===== config.mk =====
export PLATFORM = asap7
export DESIGN_NAME = calc_sequencer
export DESIGN_NICKNAME = d
export VERILOG_FILES = /design/src/rtl/fpga_adder_pkg.sv /design/src/rtl/calc_sequencer_adder4.sv /design/src/rtl/calc_sequencer.sv
export SDC_FILE = /design/constraint.sdc
export NUM_CORES = 1
export LEC_CHECK = 0
export CORE_ASPECT_RATIO = 1.5
export CORE_MARGIN = 1.5
export CORE_UTILIZATION = 40
export CORNER = BC
export DETAILED_ROUTE_END_ITERATION = 6
export DONT_BUFFER_PORTS = 1
export PLACE_DENSITY = 0.53
export REMOVE_ABC_BUFFERS = 1
export SKIP_LAST_GASP = 1
export SYNTH_ARGS = -nofsm -noshare
export SYNTH_HDL_FRONTEND = slang
export SYNTH_SLANG_ARGS = --single-unit

===== constraint.sdc =====
# times in ps, capacitances in fF
create_clock -name clk -period 610 [get_ports clk]
set_clock_uncertainty 20 [all_clocks]
set_input_delay 61 -clock clk [delete_from_list [all_inputs] [get_ports clk]]
set_output_delay 61 -clock clk [all_outputs]
set_load 3 [all_outputs]

===== src/rtl/fpga_adder_pkg.sv =====
// rtl/fpga_adder_pkg.sv - shared types and constants for the calculator sequencer
`timescale 1ns/1ps

package fpga_adder_pkg;

  // Operand and result width of the calculator datapath
  localparam int DATA_WIDTH = 4;

  // op_code encodings
  localparam logic OP_ADD = 1'b0;
  localparam logic OP_SUB = 1'b1;

  // Sequencer states; the encoding is driven directly onto state_leds
  typedef enum logic [1:0] {
    S_A    = 2'b00,
    S_B    = 2'b01,
    S_EXEC = 2'b10,
    S_SHOW = 2'b11
  } state_e;

endpackage


===== src/rtl/calc_sequencer_adder4.sv =====
// rtl/calc_sequencer_adder4.sv - 4-bit adder with carry-in and carry-out
`timescale 1ns/1ps

module Adder4 (
  input  logic [3:0] a_i,
  input  logic [3:0] b_i,
  input  logic       cin_i,
  output logic [3:0] sum_o,
  output logic       cout_o
);

  // Plain binary add; bit 4 of the 5-bit total is the carry-out
  assign {cout_o, sum_o} = {1'b0, a_i} + {1'b0, b_i} + {4'b0000, cin_i};

endmodule


===== src/rtl/calc_sequencer.sv =====
// rtl/calc_sequencer.sv - push-button add/subtract calculator sequencer
`timescale 1ns/1ps

module calc_sequencer
  import fpga_adder_pkg::*;
#(
  parameter int DEBOUNCE_CYCLES = 250000
) (
  input  logic                  clk,
  input  logic                  rst_n,
  input  logic [DATA_WIDTH-1:0] sw,
  input  logic                  op_code,
  input  logic                  chain,
  input  logic                  btn,
  output logic [DATA_WIDTH-1:0] a_val,
  output logic [DATA_WIDTH-1:0] b_val,
  output logic [DATA_WIDTH-1:0] sum_val,
  output logic                  carry,
  output logic                  overflow,
  output logic                  op_light,
  output logic [1:0]            state_leds,
  output logic                  result_valid,
  output logic [7:0]            op_count
);

  // Counter only needs to reach DEBOUNCE_CYCLES-1
  localparam int CNT_W = (DEBOUNCE_CYCLES > 1) ? $clog2(DEBOUNCE_CYCLES) : 1;
  localparam logic [CNT_W-1:0] CNT_LAST = CNT_W'(DEBOUNCE_CYCLES - 1);

  // Button front end
  logic             sync1_q, sync2_q;
  logic             db_level_q, db_level_d;
  logic [CNT_W-1:0] db_cnt_q, db_cnt_d;
  logic             armed_q, armed_d;
  logic             press_q, press_d;

  // Sequencer registers
  state_e                state_q;
  logic [DATA_WIDTH-1:0] a_val_q, b_val_q, sum_val_q;
  logic                  carry_q, overflow_q, op_light_q, result_valid_q;
  logic [7:0]            op_count_q;

  // Datapath
  logic                  sub_op;
  logic [DATA_WIDTH-1:0] b_eff;
  logic [DATA_WIDTH-1:0] add_sum;
  logic                  add_cout;
  logic                  add_ovf;

  // Two-flop synchronizer for the asynchronous push button
  always_ff @(posedge clk or negedge rst_n) begin
    if (!rst_n) begin
      sync1_q <= 1'b0;
      sync2_q <= 1'b0;
    end else begin
      sync1_q <= btn;
      sync2_q <= sync1_q;
    end
  end

  // Debounce, press detection and post-reset arming.
  // The counter runs while the synchronized level disagrees with the
  // debounced level and restarts on any agreement. While unarmed and idle
  // low, the same counter measures a full stable-low window; only then can
  // a rising edge count as a press, so a button held through reset release
  // must be let go and pressed again.
  always_comb begin
    db_level_d = db_level_q;
    db_cnt_d   = '0;
    armed_d    = armed_q;
    press_d    = 1'b0;
    if (sync2_q != db_level_q) begin
      if (db_cnt_q == CNT_LAST) begin
        db_level_d = sync2_q;
        press_d    = sync2_q & armed_q;
      end else begin
        db_cnt_d = db_cnt_q + CNT_W'(1);
      end
    end else if (!armed_q && !db_level_q) begin
      if (db_cnt_q == CNT_LAST) begin
        armed_d = 1'b1;
      end else begin
        db_cnt_d = db_cnt_q + CNT_W'(1);
      end
    end
  end

  // Debounce state registers; press_q is a one-cycle registered pulse
  always_ff @(posedge clk or negedge rst_n) begin
    if (!rst_n) begin
      db_level_q <= 1'b0;
      db_cnt_q   <= '0;
      armed_q    <= 1'b0;
      press_q    <= 1'b0;
    end else begin
      db_level_q <= db_level_d;
      db_cnt_q   <= db_cnt_d;
      armed_q    <= armed_d;
      press_q    <= press_d;
    end
  end

  // Subtraction is A + ~B + 1; carry-out of 1 then means no borrow
  assign sub_op = (op_light_q == OP_SUB);
  assign b_eff  = b_val_q ^ {DATA_WIDTH{sub_op}};

  Adder4 u_adder4 (
    .a_i    (a_val_q),
    .b_i    (b_eff),
    .cin_i  (sub_op),
    .sum_o  (add_sum),
    .cout_o (add_cout)
  );

  // Signed overflow: both addend signs equal and the result sign differs
  assign add_ovf = (a_val_q[DATA_WIDTH-1] == b_eff[DATA_WIDTH-1]) &&
                   (add_sum[DATA_WIDTH-1] != a_val_q[DATA_WIDTH-1]);

  // Operand capture / execute / show sequencer with registered outputs
  always_ff @(posedge clk or negedge rst_n) begin
    if (!rst_n) begin
      state_q        <= S_A;
      a_val_q        <= '0;
      b_val_q        <= '0;
      sum_val_q      <= '0;
      carry_q        <= 1'b0;
      overflow_q     <= 1'b0;
      op_light_q     <= 1'b0;
      result_valid_q <= 1'b0;
      op_count_q     <= 8'd0;
    end else begin
      case (state_q)
        S_A: begin
          if (press_q) begin
            a_val_q <= sw;
            state_q <= S_B;
          end
        end
        S_B: begin
          if (press_q) begin
            b_val_q    <= sw;
            op_light_q <= op_code;
            state_q    <= S_EXEC;
          end
        end
        S_EXEC: begin
          // Single cycle; any press arriving now is dropped
          sum_val_q      <= add_sum;
          carry_q        <= add_cout;
          overflow_q     <= add_ovf;
          op_count_q     <= op_count_q + 8'd1;
          result_valid_q <= 1'b1;
          state_q        <= S_SHOW;
        end
        S_SHOW: begin
          if (press_q) begin
            result_valid_q <= 1'b0;
            if (chain) begin
              a_val_q <= sum_val_q;
              state_q <= S_B;
            end else begin
              state_q <= S_A;
            end
          end
        end
        default: state_q <= S_A;
      endcase
    end
  end

  assign a_val        = a_val_q;
  assign b_val        = b_val_q;
  assign sum_val      = sum_val_q;
  assign carry        = carry_q;
  assign overflow     = overflow_q;
  assign op_light     = op_light_q;
  assign state_leds   = state_q;
  assign result_valid = result_valid_q;
  assign op_count     = op_count_q;

endmodule


# Word level (Yosys, flattened, before mapping)

Index checks and enable logic that the tools add are counted.

Output and inout port bits: 26
Input bits: 9
Flip-flop bits (word level): 49

Reductions and logical operators: 13
Multiplexer cells: 16
Add/subtract/negate cells: 4
Equality and inequality tests: 11
Bitwise operators: 3

Operators by type and width:

| kind                  | number |
|---|---|
| $mux 18               | 3 |
| $add 18x1->18 const B | 1 |
| $eq 18x18->1 const B  | 1 |
| $mux 4                | 3 |
| $add 8x1->8 const B   | 1 |
| $ne 2x2->1 const B    | 4 |
| $pmux 2 s4            | 1 |
| $pmux 4 s2            | 1 |
| $mux 2                | 3 |
| $reduce_and 2->1      | 3 |
| $reduce_and 3->1      | 2 |
| $add 4x4->5           | 1 |
| $add 5x1->5           | 1 |
| $eq 2x2->1 const B    | 2 |
| $mux 1                | 4 |
| $reduce_and 4->1      | 1 |
| $reduce_bool 2->1     | 2 |
| $xor 4x4->4           | 1 |
| $eq 2x1->1 const B    | 1 |
| $logic_and 1x1->1     | 2 |
| $logic_not 1->1       | 2 |
| $logic_not 2->1       | 1 |
| $ne 1x1->1            | 2 |
| $pmux 1 s2            | 1 |
| 3 further kinds       | 3 |

# Longest topological paths before layout

Depth in word-level cells: 5
Depth in mapped cells: 9
Gate-level depth less buffers: 8

# By module

A second synthesis with hierarchy kept.

Cells, all modules: 265
Area total of the unflattened synthesis: 39.060 um^2

By module, submodules not included:

| module         | cells each | area an instance (um^2) | instances | seq. area each (um^2) |
|---|---|---|---|---|
| calc_sequencer | 251        | 37.266                  | 1         | 18.575 |
| Adder4         | 14         | 1.793                   | 1         | 0.000 |

# Worst setup path before layout

Ideal clock, no wire load.

Path type: flip-flop to flip-flop
Start point: register db_cnt_q[0]
End point: register db_cnt_q[16]
Path slack: 332.7 ps
Setup time: 14.8 ps
Required time: 575.2 ps
Cell stages (with the launch flop): 8
Arrival: 242.5 ps
Path buffers: 1
Cells stage by stage: DFFASRHQNx1 -> OR5x1 -> OR5x1 -> OR5x1 -> BUFx3 -> OR3x1 -> NAND2x1 -> OA211x2

Cells in the longest elaborated chain, start to end: 4
Elaborated cells on any way between the ends: 5

Ends and longest elaborated chain:

| element                                       | RTL line                                   | RTL |
|---|---|---|
| start: declaration                            | calc_sequencer.sv:33                       | `logic [CNT_W-1:0] db_cnt_q, db_cnt_d;` |
| start signal: assignment                      | calc_sequencer.sv:97                       | `db_cnt_q <= db_cnt_d;` |
| $add 18x1->18 or $eq 18x18->1 (tied branches) | --                                         |  |
| $mux 18 (*)                                   | calc_sequencer.sv:73, calc_sequencer.sv:80 |  |
| $mux 18                                       | calc_sequencer.sv:79                       | `end else if (!armed_q && !db_level_q) begin` |
| $mux 18 (*)                                   | calc_sequencer.sv:72                       | `if (sync2_q != db_level_q) begin` |
| via db_cnt_d[16]                              | calc_sequencer.sv:33                       |  |

Mark *: on every way through the listed nets, which the timed path passes. The rest lies on a longest branch.
A chain may end at the register's enable or synchronous reset.

# Worst setup path after layout

Ends and elaborated chain as after synthesis.

==> reports/qor.txt <==
status = complete, no violations
leak pwr = 21.3 nW
Die W = 10.9 microns
drc violations = 0
crit path DAT = 305 ps
area taken by multi-input logic gates = 16.7 sq um
Clock transition at path regs = 20 ps
worst-path fanout max = 7
uppermost layer routed = M5
Skew-Pair Late Insertion Delay = 44 ps
most numerous cell in the Yosys netlist = DFFASRHQNx1
DR WL M3 = 368 microns
Int Power = 113 uW
total core area = 91.5 sq um
DP HPWL = 492 microns
Remaining Overflow, GRT = 0
Inserted Clock Buffers = 5
VDD IR-drop max = 1860 uV
Chip Height = 14.9 microns
vias in the first global route = 2167
CTS Sinks = 49
Avg Inst Size Synth = 0.150 sq um
final std cells w/o fill = 392
Tcrit/Tclk final = 48.1%
clock buffer depth = 2
CTS root buffer = BUFx4
Inst Count DP = 376
setup TNS = 0 ps
# IOs = 35
Layout fillers = 497
Synth top area share = 49.4%
first-pass GRT wire length = 1080 microns
power density cells = 3710 nW/um^2
combinational share of power = 4.4%
Synth area leaders = DFFASRHQNx1 49%, XNOR2x2 5.1%, NAND2x1 4.7%
pre-CTS setup slack = 320 ps
CP startpoint kind = flop
# diodes = 0
M4 WL = 33 microns
Rows = 43
Total GRT Usage = 5.16%
Worst Max-Slew Pin Slew = 198 ps
post-route setup slack = 316 ps
H-tree levels = 2
Routed M2 length = 234 microns
Synth area leader = DFFASRHQNx1
worst hold path type = input port to flop
initial core utilization = 41.1%
minimum clock period = 294 ps
Post-synth top cells = 49 x DFFASRHQNx1, 36 x INVx1, 20 x NAND2x1
Final setup viols = 0
sequential share of power = 45.4%
final WL = 666 microns
WHS = 5.74 ps
ys async rst share = 100%
Yosys Warn Count = 1
Via Count = 2299
max-cap check violation count = 0
synthesized area = 37.6 sq um
share of cells above drive strength 1 = 24.2%
Sequential Area = 18.6 sq um
CTS tree = built
final net count = 316
antenna-violating nets left = 0
largest net degree at the start of global routing = 50
switching pwr = 46.8 uW
Synth Instances = 251
Final Util = 47.1%
Setup CP Type = flop to flop
Final GP Congestion = 0.514
Clock power frac = 50.2%
Top FF cell, synth = DFFASRHQNx1
Sw Share = 29.2%
layout overhead on the synthesized area = 14.7%
final hold vios = 0
Rel. slew slack = 38.0%
Critical Path RT = 622 ps
Seq/Total Area, Yosys = 49.4%
Final Max Tran Viols = 0
Yosys reg bits = 49
crit end category = flop
DR vias/cell = 5.86
Die ar. = 162 sq um
DR WL/cell = 1.70 microns
1st-iter DRT viols = 55
PortBufs = 0
Fmax achieved = 3410 MHz
TritonRoute pass-1 iters = 2
RSZ-0062 raised after global routing = false
library cells used by synthesis = 30
-- path summary, 6_finish.rpt --
| kind | startpoint | end | slack (ps) | cells past startpoint |
|---|---|---|---|---|
| max | db_cnt_q[0] | db_cnt_q[16] | 316 | 6 |
| min | btn | sync1_q | 6 | 2 |
| max in group asynchronous | rst_n | sync2_q | 502 | 1 |
| max reg2reg | db_cnt_q[0] | db_cnt_q[16] | 316 | 6 |
| min in group asynchronous | rst_n | op_count[5] | 13 | 1 |
| min reg2reg | sync1_q | sync2_q | 11 | 1 |
-- critical path, cell delays in order, from the launching register on --
cell and delay (ps):
DFFASRHQNx1 56, OR5x1 47, OR5x1 47, OR5x1 53, OR3x1 29, NAND2x1 8, OA211x2 20
-- kinds of logic (layout without fill, tap and decap cells) --
| family | count (synthesis) | count (layout) | synth area share [%] |
|---|---|---|---|
| xor+xnor | 18 | 18 | 7.68 |
| flops | 49 | 49 | 49.4 |
| fa+ha+maj | 2 | 2 | 1.09 |
| compound gates | 46 | 46 | 13.7 |
| other cells | 1 | 49 | 0.116 |
| buf+inv | 45 | 52 | 5.97 |
| simple gates | 90 | 90 | 22.1 |
-- metal layers --
metal / track usage, % / up-vias
M5: 1.93 / 0
M1: - / 875
M4: 1.78 / 30
M7: 0 / -
M2: 9.65 / 1326
M6: 0 / 0
M3: 11.5 / 68
-- power groups by stage --
stage          Combinational [mW]  Sequential, mW  Clock, mW
3_3_place_gp              0.00351          0.0751          0
3_5_place_dp              0.00352          0.0751          0
2_1_floorplan             0.00346          0.0751          0
6_report                  0.00705          0.0728     0.0803
5_1_grt                   0.00774          0.0728     0.0863
4_1_cts                   0.00706          0.0728     0.0823
-- metrics by stage --
stage	total power, mW	area [sq um]
floorplan	0.0786	39.0
global placement	0.0787	41.5
detailed placement	0.0787	41.5
CTS	0.162	43.1
global route	0.167	43.1
finish	0.160	43.1
-- registers in the layout, summed over array words and instances (netlist names), 2 cells and up --
register    count
b_val           4
op_count        8
sum_val         4
state_leds      2
a_val           4
db_cnt_q       18
-- cell usage in the layout, fill, tap and decap left out --
| cell | instances |
|---|---|
| AND2x2 | 11 |
| AND3x1 | 18 |
| AND4x1 | 2 |
| AND5x1 | 2 |
| AO211x2 | 1 |
| AO21x1 | 14 |
| AO221x1 | 1 |
| AOI211x1 | 1 |
| AOI21x1 | 8 |
| AOI22x1 | 1 |
| BUFx12 | 1 |
| BUFx2 | 8 |
| BUFx4 | 5 |
| BUFx8 | 1 |
| DFFASRHQNx1 | 49 |
| FAx1 | 2 |
| INVx1 | 36 |
| INVx5 | 1 |
| NAND2x1 | 20 |
| NOR2x1 | 9 |
| OA211x2 | 6 |
| OA21x2 | 8 |
| OA222x2 | 1 |
| OAI21x1 | 5 |
| OR2x2 | 7 |
| OR2x4 | 3 |
| OR3x1 | 10 |
| OR3x4 | 3 |
| OR4x1 | 2 |
| OR5x1 | 3 |
| TIEHIx1 | 49 |
| XNOR2x2 | 12 |
| XOR2x2 | 6 |
-- area by class of cell --
type / count / share of cell area [%]
Clock buffer: 7 / 2.13
Inverter: 36 / 3.65
Tie cell: 49 / 4.97
Sequential cell: 49 / 43.1
Clock inverter: 1 / 0.237
Tap cell: 86 / 5.81
Multi-Input combinational cell: 156 / 38.8
Timing Repair Buffer: 8 / 1.35
-- what timing repair did --
| action | in CTS | in global routing |
|---|---|---|
| gates resized for setup | 0 | 0 |
| setup endpoints to repair | 0 | 0 |
| hold endpoints to repair | 55 | 0 |
| hold buffers | 8 | 0 |
| setup buffers | 0 | 0 |
No activity file was read; power rests on OpenSTA's default activity.
